`config.mk`:
```
export PLATFORM = asap7
export DESIGN_NAME = pdu_decode_ctrl_flat
export DESIGN_NICKNAME = d
export VERILOG_FILES = /design/src/rtl/pdu_decode_ctrl_pkg.sv /design/src/rtl/pdu_decode_ctrl_if.sv /design/src/rtl/pdu_decode_ctrl_decoder.sv /design/src/rtl/pdu_decode_ctrl.sv /design/src/flat_wrapper.sv
export SDC_FILE = /design/constraint.sdc
export NUM_CORES = 1
export LEC_CHECK = 0
export CORE_MARGIN = 1
export CORE_UTILIZATION = 35
export CORNER = TC
export CTS_CLUSTER_SIZE = 28
export DETAILED_ROUTE_END_ITERATION = 7
export DONT_BUFFER_PORTS = 1
export PLACE_DENSITY = 0.61
export SLEW_MARGIN = 20
export SYNTH_ARGS = -nofsm -noshare
export SYNTH_HDL_FRONTEND = slang
export SYNTH_HIERARCHICAL = 1
export SYNTH_MINIMUM_KEEP_SIZE = 0
export SYNTH_SLANG_ARGS = --single-unit
export TNS_END_PERCENT = 20
```
`constraint.sdc`:
```
# times in ps, capacitances in fF
create_clock -name clk -period 551 [get_ports clk]
set_input_delay 27.55 -clock clk [delete_from_list [all_inputs] [get_ports clk]]
set_output_delay 27.55 -clock clk [all_outputs]
set_load 2 [all_outputs]
```
`src/rtl/pdu_decode_ctrl_pkg.sv`:
```
// Shared sizes, opcode sentinel, FSM encoding and bundle/list types for the PDU decode controller.
package pdu_decode_ctrl_pkg;
    localparam int NUM_LQ     = 8;
    localparam int NUM_PCH    = 16;
    localparam int LQADDR_BW  = 3;
    localparam int PCHADDR_BW = 4;
    localparam int OPCODE_BW  = 4;

    localparam logic [OPCODE_BW-1:0] INVALID_OPCODE = 4'hF;

    typedef enum logic [1:0] {
        IDLE = 2'd0,
        SCAN = 2'd1,
        OUT  = 2'd2
    } state_t;

    typedef logic [NUM_LQ-1:0][1:0]                  lpp_t;
    typedef logic [NUM_LQ-1:0][OPCODE_BW-1:0]        op_t;
    typedef logic [NUM_LQ-1:0][LQADDR_BW-1:0]        mreg_t;
    // map[lq][1] = pchidx1, map[lq][0] = pchidx0
    typedef logic [NUM_LQ-1:0][1:0][PCHADDR_BW-1:0]  map_t;
    typedef logic [NUM_PCH-1:0][1:0]                 pchpp_t;
    typedef logic [NUM_PCH-1:0][OPCODE_BW-1:0]       pchop_t;
    typedef logic [NUM_PCH-1:0][LQADDR_BW-1:0]       pchmreg_t;

    typedef struct packed {
        lpp_t  lpp;
        op_t   op;
        mreg_t mreg;
        map_t  map;
    } bundle_t;

    localparam pchop_t PCHOP_IDLE = {NUM_PCH{INVALID_OPCODE}};
endpackage

```
`src/rtl/pdu_decode_ctrl_if.sv`:
```
// Bundle-in / merged-lists-out handshake bus of the PDU decode controller.
interface pdu_decode_ctrl_if;
    import pdu_decode_ctrl_pkg::*;

    logic     in_valid;
    logic     in_ready;
    lpp_t     lpplist;
    op_t      oplist;
    mreg_t    mreglist;
    map_t     lq2pch_map;
    logic     out_valid;
    logic     out_ready;
    logic [NUM_PCH-1:0] pch_list;
    pchpp_t   pchpp_list;
    pchop_t   pchop_list;
    pchmreg_t pchmreg_list;
    logic     conflict;

    modport master (
        output in_valid, lpplist, oplist, mreglist, lq2pch_map, out_ready,
        input  in_ready, out_valid, pch_list, pchpp_list, pchop_list, pchmreg_list, conflict
    );

    modport slave (
        input  in_valid, lpplist, oplist, mreglist, lq2pch_map, out_ready,
        output in_ready, out_valid, pch_list, pchpp_list, pchop_list, pchmreg_list, conflict
    );
endinterface

```
`src/rtl/pdu_decode_ctrl_decoder.sv`:
```
// Combinational per-LQ decoder: selects one LQ's fields and expands its patch pair to a one-hot-ish mask.
module pdu_decode_ctrl_decoder
    import pdu_decode_ctrl_pkg::*;
(
    input  bundle_t                bundle,
    input  logic [LQADDR_BW-1:0]   lqidx,
    output logic [NUM_PCH-1:0]     pch_list_curr,
    output logic [1:0]             pp,
    output logic [OPCODE_BW-1:0]   op,
    output logic [LQADDR_BW-1:0]   mreg
);
    logic [PCHADDR_BW-1:0] rd_pchidx0, rd_pchidx1;

    assign rd_pchidx0 = bundle.map[lqidx][0];
    assign rd_pchidx1 = bundle.map[lqidx][1];
    assign pp         = bundle.lpp[lqidx];
    assign op         = bundle.op[lqidx];
    assign mreg       = bundle.mreg[lqidx];

    // An index beyond NUM_PCH simply never matches a patch lane.
    for (genvar p = 0; p < NUM_PCH; p++) begin : g_pch
        assign pch_list_curr[p] = (int'(rd_pchidx0) == p) || (int'(rd_pchidx1) == p);
    end
endmodule

```
`src/rtl/pdu_decode_ctrl.sv`:
```
// Scans one latched bundle LQ by LQ and merges per-LQ decode results into patch-wide lists.
module pdu_decode_ctrl
    import pdu_decode_ctrl_pkg::*;
(
    input  logic              clk,
    input  logic              rst,
    pdu_decode_ctrl_if.slave  bus
);
    state_t                 state;
    logic [LQADDR_BW-1:0]   lq_cnt;
    bundle_t                snap;

    logic                   in_ready_q, out_valid_q, conflict_q;
    logic [NUM_PCH-1:0]     pch_list_q;
    pchpp_t                 pchpp_q;
    pchop_t                 pchop_q;
    pchmreg_t               pchmreg_q;

    logic [NUM_PCH-1:0]     cur_pch;
    logic [1:0]             cur_pp;
    logic [OPCODE_BW-1:0]   cur_op;
    logic [LQADDR_BW-1:0]   cur_mreg;

    pdu_decode_ctrl_decoder u_dec (
        .bundle        (snap),
        .lqidx         (lq_cnt),
        .pch_list_curr (cur_pch),
        .pp            (cur_pp),
        .op            (cur_op),
        .mreg          (cur_mreg)
    );

    always_ff @(posedge clk or negedge rst) begin
        if (!rst) begin
            state       <= IDLE;
            lq_cnt      <= '0;
            snap        <= '0;
            in_ready_q  <= 1'b1;
            out_valid_q <= 1'b0;
            conflict_q  <= 1'b0;
            pch_list_q  <= '0;
            pchpp_q     <= '0;
            pchop_q     <= PCHOP_IDLE;
            pchmreg_q   <= '0;
        end else begin
            case (state)
                IDLE: if (bus.in_valid) begin
                    snap.lpp    <= bus.lpplist;
                    snap.op     <= bus.oplist;
                    snap.mreg   <= bus.mreglist;
                    snap.map    <= bus.lq2pch_map;
                    lq_cnt      <= '0;
                    conflict_q  <= 1'b0;
                    pch_list_q  <= '0;
                    pchpp_q     <= '0;
                    pchop_q     <= PCHOP_IDLE;
                    pchmreg_q   <= '0;
                    in_ready_q  <= 1'b0;
                    state       <= SCAN;
                end
                SCAN: begin
                    // First LQ to claim a patch keeps it; any later claim only raises conflict.
                    if (cur_op != INVALID_OPCODE) begin
                        for (int p = 0; p < NUM_PCH; p++) begin
                            if (cur_pch[p]) begin
                                if (!pch_list_q[p]) begin
                                    pch_list_q[p] <= 1'b1;
                                    pchpp_q[p]    <= cur_pp;
                                    pchop_q[p]    <= cur_op;
                                    pchmreg_q[p]  <= cur_mreg;
                                end else begin
                                    conflict_q    <= 1'b1;
                                end
                            end
                        end
                    end
                    lq_cnt <= lq_cnt + LQADDR_BW'(1);
                    if (lq_cnt == LQADDR_BW'(NUM_LQ - 1)) begin
                        out_valid_q <= 1'b1;
                        state       <= OUT;
                    end
                end
                OUT: if (bus.out_ready) begin
                    out_valid_q <= 1'b0;
                    in_ready_q  <= 1'b1;
                    state       <= IDLE;
                end
                default: begin
                    out_valid_q <= 1'b0;
                    in_ready_q  <= 1'b1;
                    state       <= IDLE;
                end
            endcase
        end
    end

    assign bus.in_ready     = in_ready_q;
    assign bus.out_valid    = out_valid_q;
    assign bus.conflict     = conflict_q;
    assign bus.pch_list     = pch_list_q;
    assign bus.pchpp_list   = pchpp_q;
    assign bus.pchop_list   = pchop_q;
    assign bus.pchmreg_list = pchmreg_q;
endmodule

```
`src/flat_wrapper.sv`:
```
// flat-port wrapper written by rule: the top's interface ports become plain ports
module pdu_decode_ctrl_flat import pdu_decode_ctrl_pkg::*;
  (clk, rst, bus_in_valid, bus_lpplist, bus_oplist, bus_mreglist, bus_lq2pch_map, bus_out_ready, bus_in_ready, bus_out_valid, bus_pch_list, bus_pchpp_list, bus_pchop_list, bus_pchmreg_list, bus_conflict);
  pdu_decode_ctrl_if bus_i ();
  input  logic clk;
  input  logic rst;
  input wire logic [$bits(bus_i.in_valid)-1:0] bus_in_valid;
  input wire logic [$bits(bus_i.lpplist)-1:0] bus_lpplist;
  input wire logic [$bits(bus_i.oplist)-1:0] bus_oplist;
  input wire logic [$bits(bus_i.mreglist)-1:0] bus_mreglist;
  input wire logic [$bits(bus_i.lq2pch_map)-1:0] bus_lq2pch_map;
  input wire logic [$bits(bus_i.out_ready)-1:0] bus_out_ready;
  output wire logic [$bits(bus_i.in_ready)-1:0] bus_in_ready;
  output wire logic [$bits(bus_i.out_valid)-1:0] bus_out_valid;
  output wire logic [$bits(bus_i.pch_list)-1:0] bus_pch_list;
  output wire logic [$bits(bus_i.pchpp_list)-1:0] bus_pchpp_list;
  output wire logic [$bits(bus_i.pchop_list)-1:0] bus_pchop_list;
  output wire logic [$bits(bus_i.pchmreg_list)-1:0] bus_pchmreg_list;
  output wire logic [$bits(bus_i.conflict)-1:0] bus_conflict;
  assign bus_i.in_valid = bus_in_valid;
  assign bus_i.lpplist = bus_lpplist;
  assign bus_i.oplist = bus_oplist;
  assign bus_i.mreglist = bus_mreglist;
  assign bus_i.lq2pch_map = bus_lq2pch_map;
  assign bus_i.out_ready = bus_out_ready;
  assign bus_in_ready = bus_i.in_ready;
  assign bus_out_valid = bus_i.out_valid;
  assign bus_pch_list = bus_i.pch_list;
  assign bus_pchpp_list = bus_i.pchpp_list;
  assign bus_pchop_list = bus_i.pchop_list;
  assign bus_pchmreg_list = bus_i.pchmreg_list;
  assign bus_conflict = bus_i.conflict;
  pdu_decode_ctrl u_core (.clk(clk), .rst(rst), .bus(bus_i));
endmodule
```
==> results of run 1 <==
==> cells in the final DEF, fill, tap and decap left out, types with 4 or more instances in the layout <==
master and n:
BUFx10 4, AND2x2 189, AOI21x1 4, INVx1 344
BUFx16f 17, OR2x2 10, OR3x2 4, DFFASRHQNx1 304
OA21x2 177, AO32x1 18, AND3x1 8, TIEHIx1 304
NAND2x1 178, BUFx2 421, BUFx6f 4, OR3x1 31
AO22x1 7, NOR3x1 6, BUFx3 24, AND4x1 4
AO21x1 198, INVx2 5, OA211x2 52, BUFx8 6
==> sequential cells by signal, summed over array words and instances (netlist names) <==
signal,cells
u_core/bus.conflict,1
u_core/bus.pch_list,16
u_core/bus.pchmreg_list,48
u_core/state,2
u_core/bus.pchop_list,64
u_core/bus.in_ready,1
u_core/bus.out_valid,1
u_core/lq_cnt,3
u_core/bus.pchpp_list,32
u_core/snap,136
==> area by class of cell <==
cell class | count | area (um^2)
clock inverter | 7 | 0.685
inverter | 350 | 15.4
tap | 236 | 6.88
timing repair buffer | 453 | 35.1
multi-input combinational | 909 | 86.4
tie | 304 | 13.3
clock buffer | 26 | 6.87
fill | 3236 | 367
sequential | 304 | 115
==> kinds of logic (layout without fill, tap and decap cells) <==
group | Yosys count | count (layout)
AOI/OAI and AO/OA | 471 | 471
buffers and inverters | 459 | 836
DFF | 304 | 304
other | 1 | 304
and+or+nand+nor | 438 | 438
==> through the flow <==
stage | hold slack, ps | worst slack [ps]
detailed placement | 16.8 | 18.7
global placement | 18.6 | 19.4
CTS | 0.0797 | 13.9
global route | 2.55 | 4.03
floorplan | 0.882 | 60.4
finish | 5.61 | 14.0
==> power by group <==
group | internal [W] | leakage (nW) | switching (W)
clock | 0.000268 | 11.5 | 0.000242
sequential | 0.00116 | 53.9 | 0.000184
combinational | 0.00117 | 133 | 0.00130
total | 0.00259 | 199 | 0.00172
==> what timing repair did <==
| item | in CTS | in global routing |
|---|---|---|
| hold endpoints to repair | 443 | 105 |
| hold buffers | 417 | 4 |
| endpoints found under the setup margin | 0 | 28 |
==> worst paths after layout <==
path	from	end	slack [ps]	cells past startpoint
worst max register to register	u_core/lq_cnt[0]	u_core/bus.pchop_list[43]	14	12
worst min register to register	u_core/bus.pchmreg_list[8]	u_core/bus.pchmreg_list[8]	70	2
worst min-delay path	bus_oplist[1]	u_core/snap[89]	6	5
max in group asynchronous	rst	u_core/bus.pchop_list[51]	184	7
min in group asynchronous	rst	u_core/snap[65]	13	5
worst max-delay path	u_core/lq_cnt[0]	u_core/bus.pchop_list[43]	14	12
==> cells in the mapped netlist <==
cell / instances
BUFx12f: 7
OA211x2: 52
BUFx3: 9
BUFx2: 62
OA21x2: 177
AOI21x1: 4
AOI221x1: 2
DFFASRHQNx1: 304
NAND2x2: 1
OAI21x1: 1
AO33x2: 2
OR2x2: 10
AOI211x1: 3
NOR2x1: 3
AO221x1: 3
TIEHIx1: 1
BUFx6f: 31
AND4x1: 4
OR3x1: 35
AO222x2: 1
AND3x1: 8
AO21x1: 198
NOR3x1: 6
AOI22x1: 3
AO32x1: 18
INVx2: 3
NAND2x1: 178
NOR2x2: 1
AO22x1: 7
OR4x1: 3
INVx1: 347
AND2x2: 189
==> layer usage <==
metal | vias up | part of all wire | GRT usage
M1 | 6255 | - | -
M2 | 9478 | 0.39 | 0.227
M3 | 1180 | 0.46 | 0.180
M4 | 168 | 0.10 | 0.0263
M5 | 0 | 0.039 | 0.0216
M6 | 0 | 0 | 0
M7 | - | 0 | 0
==> critical path, cell delays in order, from the launching register on <==
cell and delay, ps:
DFFASRHQNx1 77, INVx3 22, BUFx10 32, NAND2x1 31
OA211x2 30, OR3x1 29, AOI211x1 37, AO32x1 47
INVx1 11, OA211x2 25, OR3x1 71, BUFx3 43
OA21x2 23
==> results.json, run 1 <==
{
  "status": "completed",
  "pin_count": 303,
  "area_delta_synth_final_pct": 22.4,
  "antenna_left": 0,
  "stdcell_count": 2589,
  "finalSetupViolations": 0,
  "drt-total-wl_um": 6010,
  "syn_area_um2": 229,
  "grt_use_total": 0.0926,
  "rows": 94,
  "arrival_ps": 603,
  "wl_m3_um": 2780,
  "fmax_mhz": 1860,
  "synthSimpleGateAreaFrac": 0.170,
  "synthCells": 1673,
  "initial_core_util": 0.353,
  "vias": 17100,
  "synth_area_leader_cell": "DFFASRHQNx1",
  "finalHoldViolCount": 0,
  "cts_sinks": 304,
  "power_w": 0.00432,
  "overflow": 0,
  "synth-xor-area-share": 0,
  "tns_ps": 0,
  "grt_pass1_wl_um": 8950,
  "critPathRequiredTime_ps": 617,
  "cts_buffers": 19,
  "worstSkewPairLatency_ps": 90,
  "rsz0062_at_grt": "no",
  "yosysTopAreaCellShare": 0.504,
  "drc_errors": 0,
  "wl_m2_um": 2370,
  "tightestPinTransition_ps": 237,
  "io_buffers": 0,
  "synth_area_leaders": "DFFASRHQNx1 (50%), OA21x2 (7.9%), AO21x1 (7.6%)",
  "min_period_ps": 537,
  "drive_gt1_frac": 0.395,
  "viasPerCell": 6.60,
  "cts_setup_buffers": 0,
  "design_area_um2": 280,
  "path_class": "reg -> reg",
  "utilization": 0.433,
  "yosysSeqAreaShare": 0.504,
  "placed_area_um2": 240,
  "ys_ff_latch": 304,
  "cts_tree": "built",
  "antenna_cells": 0,
  "die_area_um2": 759,
  "core_um2": 647,
  "cellPowerDensity_nw_per_um2": 15400,
  "die_w_um": 27.6,
  "max-vdd-ir-drop_mv": 4.23,
  "hp-class": "in -> reg",
  "dr.pass1.iters": 4,
  "grt_max_degree": 305,
  "cap_violations": 0,
  "place_congestion": 0.576,
  "yosysUniqueCellTypes": 32,
  "clk_pin_slew_worst_paths_ps": 21,
  "wl_m4_um": 630,
  "maxSlewHeadroom": 0.259,
  "cp_max_fo": 57,
  "synth_comb_area_leader": "compound AO/OA/AOI/OAI gates",
  "dpl.cell_count": 2132,
  "clock_path_buffers": 3,
  "h-tree-depth": 1,
  "root_buffer": "BUFx8",
  "drt_iter0_drc": 442,
  "worstSetupStartpointType": "flip-flop",
  "synth.avg_cell_area_um2": 0.137,
  "endpoint_kind": "flip-flop",
  "first_global_vias": 15500,
  "fp.dieH_um": 27.6,
  "wire_per_inst_um": 2.32,
  "fin_skew_ps": 9.73,
  "slew_viol_final": 0,
  "place_hpwl_um": 4110,
  "nNetsFinal": 2481,
  "synth-compound-area-share": 0.207,
  "min_period_over_period": 0.975,
  "yosys_warnings": 34,
  "synthAdderAreaFrac": 0,
  "leakagePower_nw": 199
}
Power figures use the tool's default switching activity.
==> run 2: changes to the inputs <==
Settings changed: PLACE_DENSITY 0.61 to 0.48.
==> run 2 against run 1 <==
  * Setup slack improved by 7.2 ps
  * Final area up 0.78%
  * Die area did not move
  * Largest power group unchanged
  * Largest cell class unchanged
  * Critical path type unchanged
  * Final cell count up 0.89%
==> results.json, run 2 (synthesized netlist as in run 1, its figures left out) <==
{
  "status": "completed",
  "wl_m4_um": 445,
  "cts_tree": "built",
  "initial_core_util": 0.353,
  "core_um2": 647,
  "min_period_over_period": 0.961,
  "viasPerCell": 6.48,
  "antenna_cells": 0,
  "worstSkewPairLatency_ps": 94,
  "place_congestion": 0.566,
  "wl_m2_um": 2470,
  "worstPathBufferInverterCount": 4,
  "place_hpwl_um": 4140,
  "grt_max_degree": 161,
  "die_w_um": 27.6,
  "drc_errors": 0,
  "grt_pass1_wl_um": 9040,
  "root_buffer": "BUFx8",
  "antenna_left": 0,
  "tns_ps": 0,
  "pin_count": 303,
  "layout_commonest_cell": "BUFx2",
  "fp.dieH_um": 27.6,
  "drt_iter0_drc": 362,
  "fmax_mhz": 1890,
  "leakagePower_nw": 201,
  "hp-class": "in -> reg",
  "fin_skew_ps": 11.1,
  "rsz0062_at_grt": "no",
  "first_global_vias": 15400,
  "dr.pass1.iters": 4,
  "cellPowerDensity_nw_per_um2": 15300,
  "overflow": 0,
  "drt-total-wl_um": 6100,
  "fillCellCount": 3456,
  "critPathRequiredTime_ps": 619,
  "ff_latch_area_um2": 115,
  "min_period_ps": 530,
  "io_buffers": 0,
  "finalSetupViolations": 0,
  "path_class": "reg -> reg",
  "maxSlewHeadroom": 0.318,
  "vias": 16900,
  "h-tree-depth": 1,
  "arrival_ps": 597,
  "crit_chain": "INVx2, BUFx6f, AND2x2, AO21x1, OR2x2, OA211x2, AO21x1, AND4x1, AND3x1, BUFx6f, OR3x1, BUFx6f, NAND2x1, OA21x2",
  "nNetsFinal": 2503,
  "slew_viol_final": 0,
  "cts_buffers": 19,
  "slowest_delay_ps": 72,
  "endpoint_kind": "flip-flop",
  "finalHoldViolCount": 0,
  "cp_max_fo": 42,
  "grt_use_total": 0.0940,
  "cp_top_family": "simple AND/OR/NAND/NOR gates",
  "tightestPinTransition_ps": 218,
  "largest_register_ffs": 136,
  "wl_m3_um": 3000,
  "multi_input_area_um2": 86.3,
  "rows": 94,
  "worstSetupStartpointType": "flip-flop",
  "drive_gt1_frac": 0.399,
  "cap_violations": 0,
  "most-common-layout-cells": "BUFx2 (441), INVx1 (344), DFFASRHQNx1 (304), TIEHIx1 (304), AO21x1 (198)",
  "die_area_um2": 759,
  "clk_pin_slew_worst_paths_ps": 18,
  "cts_sinks": 304,
  "power_w": 0.00433,
  "max-vdd-ir-drop_mv": 4.00,
  "cpMostUsedCell": "BUFx6f",
  "clock_path_buffers": 3,
  "top_register": "u_core/snap",
  "wire_per_inst_um": 2.34,
  "crit_slowest_cell": "DFFASRHQNx1",
  "area_delta_synth_final_pct": 23.4
}
run 2: changes by cell type in the layout (fill, tap and decap cells not counted), sizes merged:
| cell | previous run | this run |
|---|---|---|
| INV | 357 | 360 |
| BUF | 479 | 499 |
run 2: routing by layer:
metal,share of wire,global-route usage
M6,0,0
M5,0.030,0.0177
M7,0,0
M3,0.49,0.196
M4,0.073,0.0204
M2,0.41,0.225
run 2: what timing repair did:
item,CTS,global route
hold buffers,434,8
endpoints found under the setup margin,0,0
endpoints found under the hold margin,299,8
setup buffers,0,0
run 2: cell type report:
class / instances / area share
tie cells: 304 / 0.0471
clock inverters: 10 / 0.00320
clock buffers: 24 / 0.0234
multi-input cells: 909 / 0.306
inverters: 350 / 0.0546
flip-flops and latches: 304 / 0.409
repair buffers: 475 / 0.133
well taps: 236 / 0.0244
run 2: path summary, 6_finish.rpt:
kind / depth (start not counted) / startpoint / endpoint / slack, ps
setup / recovery: 14 / u_core/lq_cnt[1] / u_core/bus.pchpp_list[27] / 21
hold / removal: 5 / bus_oplist[30] / u_core/snap[118] / 5
setup reg to reg: 14 / u_core/lq_cnt[1] / u_core/bus.pchpp_list[27] / 21
hold reg to reg: 2 / u_core/bus.pchpp_list[28] / u_core/bus.pchpp_list[28] / 70
max in group asynchronous: 6 / rst / u_core/bus.pchop_list[42] / 409
min in group asynchronous: 5 / rst / u_core/bus.pchpp_list[1] / 9
run 2: metrics by stage:
stage | instances | hold slack (ps) | worst slack (ps) | util | area (um^2)
floorplan | 1976 | 0.882 | 60.4 | - | 242
finish | 2612 | 4.92 | 21.2 | 0.436 | 282
CTS | 2601 | -1.41 | 25.0 | 0.433 | 280
detailed placement | 2133 | 39.9 | 31.1 | 0.372 | 241
global route | 2612 | 0.135 | 0.707 | 0.436 | 282
global placement | 2131 | 21.3 | 34.8 | 0.371 | 240
run 2: report_power, final:
group,internal (W),total [W],switching (W)
clock,0.000260,0.000511,0.000251
combinational,0.00118,0.00248,0.00130
sequential,0.00115,0.00133,0.000180
total,0.00259,0.00433,0.00173
run 2: tightest hold or removal path, cell delays in order:
cell and delay, ps:
BUFx2 15, AND2x2 18, BUFx2 17, AO21x1 16
BUFx2 17
==> run 3: changes to the inputs <==
Settings changed: ABC_AREA from default to 1, PLACE_DENSITY 0.48 to default.
==> run 3 against run 2 <==
  * Synthesized cell count rose by 13%
  * Final cell count rose by 14%
  * Non-clock buffer count rose by 131
  * Clock-buffer cell count rose by 5
  * Register-to-register slack improved by 22 ps
  * Sequential cell count did not move
==> results.json, run 3 <==
{
  "status": "completed",
  "yosys_warnings": 34,
  "yosysSeqAreaShare": 0.451,
  "yosysTopAreaCellShare": 0.451,
  "fp.dieH_um": 29.0,
  "antenna_left": 0,
  "fin_skew_ps": 9.49,
  "yosysUniqueCellTypes": 30,
  "r2r_end": "u_core/bus.pchmreg_list[20]",
  "dr.pass1.iters": 4,
  "first_global_vias": 17200,
  "cts_tree": "built",
  "synth_area_leader_cell": "DFFASRHQNx1",
  "maxSlewHeadroom": 0.237,
  "pin_count": 303,
  "path_class": "reg -> reg",
  "min_period_ps": 508,
  "die_w_um": 29.0,
  "area_delta_synth_final_pct": 25.7,
  "critPathRequiredTime_ps": 621,
  "synth_commonest_cells": "NOR2x1 (470), INVx1 (340), DFFASRHQNx1 (304)",
  "cts_buffers": 19,
  "viasPerCell": 6.49,
  "ys_ff_latch": 304,
  "place_hpwl_um": 4600,
  "crit_slowest_cell": "DFFASRHQNx1",
  "rsz0062_at_grt": "no",
  "largest_register_ffs": 136,
  "cp_max_fo": 38,
  "antenna_cells": 0,
  "synth_most_common_cell": "NOR2x1",
  "io_buffers": 0,
  "cap_violations": 0,
  "clock_path_buffers": 3,
  "layout_commonest_cell": "BUFx2",
  "core_um2": 722,
  "vias": 19300,
  "drive_gt1_frac": 0.307,
  "wl_m2_um": 2500,
  "fillCellCount": 3499,
  "grt_pass1_wl_um": 10200,
  "wl_m3_um": 3550,
  "root_buffer": "BUFx8",
  "fin_ws_ps": 42.9,
  "hold_path_startpoint": "bus_in_valid",
  "ys.flop_type": "DFFASRHQNx1",
  "hold_depth": 3,
  "hp-class": "in -> reg",
  "synth_area_leaders": "DFFASRHQNx1 (45%), NOR2x1 (16%), AOI21x1 (6.6%)",
  "clk_pin_slew_worst_paths_ps": 16,
  "tns_ps": 0,
  "endpoint_kind": "flip-flop",
  "die_area_um2": 843,
  "initial_core_util": 0.354,
  "overflow": 0,
  "rows": 99,
  "pre_cts_slack_ps": 47.2,
  "ff_latch_area_um2": 115,
  "arrival_ps": 578,
  "slew_viol_final": 0,
  "min_period_over_period": 0.922,
  "async_reset_ff_frac": 1.00,
  "cp-startpoint": "u_core/lq_cnt[0]",
  "r2r_slack_ps": 43,
  "grt_use_total": 0.0962,
  "drt_iter0_drc": 436,
  "nNetsFinal": 2851,
  "r2r_cells": 13,
  "synthCells": 1885,
  "fmax_mhz": 1970,
  "finalHoldViolCount": 0,
  "holdWs_ps": 1.78,
  "syn_area_um2": 256,
  "grt_max_degree": 153,
  "worstSkewPairLatency_ps": 92,
  "holdPathEnd": "u_core/lq_cnt[0]",
  "drt-total-wl_um": 6970,
  "wl_m4_um": 694,
  "drc_errors": 0,
  "multi_input_area_um2": 115,
  "rr_startpoint": "u_core/lq_cnt[0]",
  "most-common-layout-cells": "BUFx2 (569), NOR2x1 (470), INVx1 (338)",
  "crit_chain": "INVx3, BUFx6f, OA21x2, OA21x2, OA21x2, AO21x1, NAND2x1, NOR2x1, AOI21x1, BUFx6f, NAND3x1, NOR2x1, NOR2x1",
  "synth.avg_cell_area_um2": 0.136,
  "finalSetupViolations": 0,
  "top_register": "u_core/snap",
  "place_congestion": 0.575,
  "worstSetupStartpointType": "flip-flop",
  "wire_per_inst_um": 2.35,
  "h-tree-depth": 1,
  "slowest_delay_ps": 74,
  "cts_sinks": 304,
  "tightestPinTransition_ps": 244,
  "cts_setup_buffers": 0
}
run 3: cell type report:
cell class | instances | area share
sequential | 304 | 0.358
multi-input combinational | 1132 | 0.358
timing repair buffer | 606 | 0.147
inverter | 344 | 0.0478
tie | 304 | 0.0414
clock buffer | 29 | 0.0226
tap | 248 | 0.0225
clock inverter | 3 | 0.00168
run 3: critical path: cells and delay by family, from the launching register on:
kind	cells	cell delay, ps
buffers and inverters	3	99
AOI/OAI and AO/OA	5	138
DFF	1	74
and+or+nand+nor	5	140
run 3: repair_timing:
action	in CTS	in global routing
endpoints found under the hold margin	443	44
setup endpoints to repair	0	0
hold buffers	481	88
run 3: how the worst max path moves through the flow:
stage	endpoint	slack, ps	cells past startpoint
6_report	u_core/bus.pchmreg_list[20]	43	13
5_1_grt	u_core/bus.pchmreg_list[19]	23	13
4_1_cts	u_core/bus.pch_list[9]	47	11
3_5_place_dp	u_core/bus.pch_list[9]	47	11
3_3_place_gp	u_core/bus.pch_list[4]	49	11
2_1_floorplan	u_core/bus.pchmreg_list[21]	87	16
run 3: layer usage:
metal  track usage  vias up  share of wire
M1               -     7100              -
M3           0.206     1311           0.51
M6               0        2              0
M4          0.0304      192           0.10
M5          0.0165        2          0.031
M7               0        -        0.00014
M2           0.216    10700           0.36
run 3: cell families after synthesis:
family	count (synthesis)	share of synthesized area
AOI/OAI and AO/OA	473	0.198
buffers and inverters	448	0.0988
DFF	304	0.451
other	1	0.000171
and+or+nand+nor	659	0.252
run 3: through the flow:
step | utilization | area [um^2] | instances
after global placement | 0.374 | 270 | 2365
after CTS | 0.434 | 313 | 2878
final | 0.445 | 321 | 2970
after global routing | 0.445 | 321 | 2970
after floorplan | - | 269 | 2188
after detailed placement | 0.374 | 270 | 2365
Power of run 3 is not shown: default switching activity piles up to over one toggle a cycle in this logic, so the estimate is an artifact.
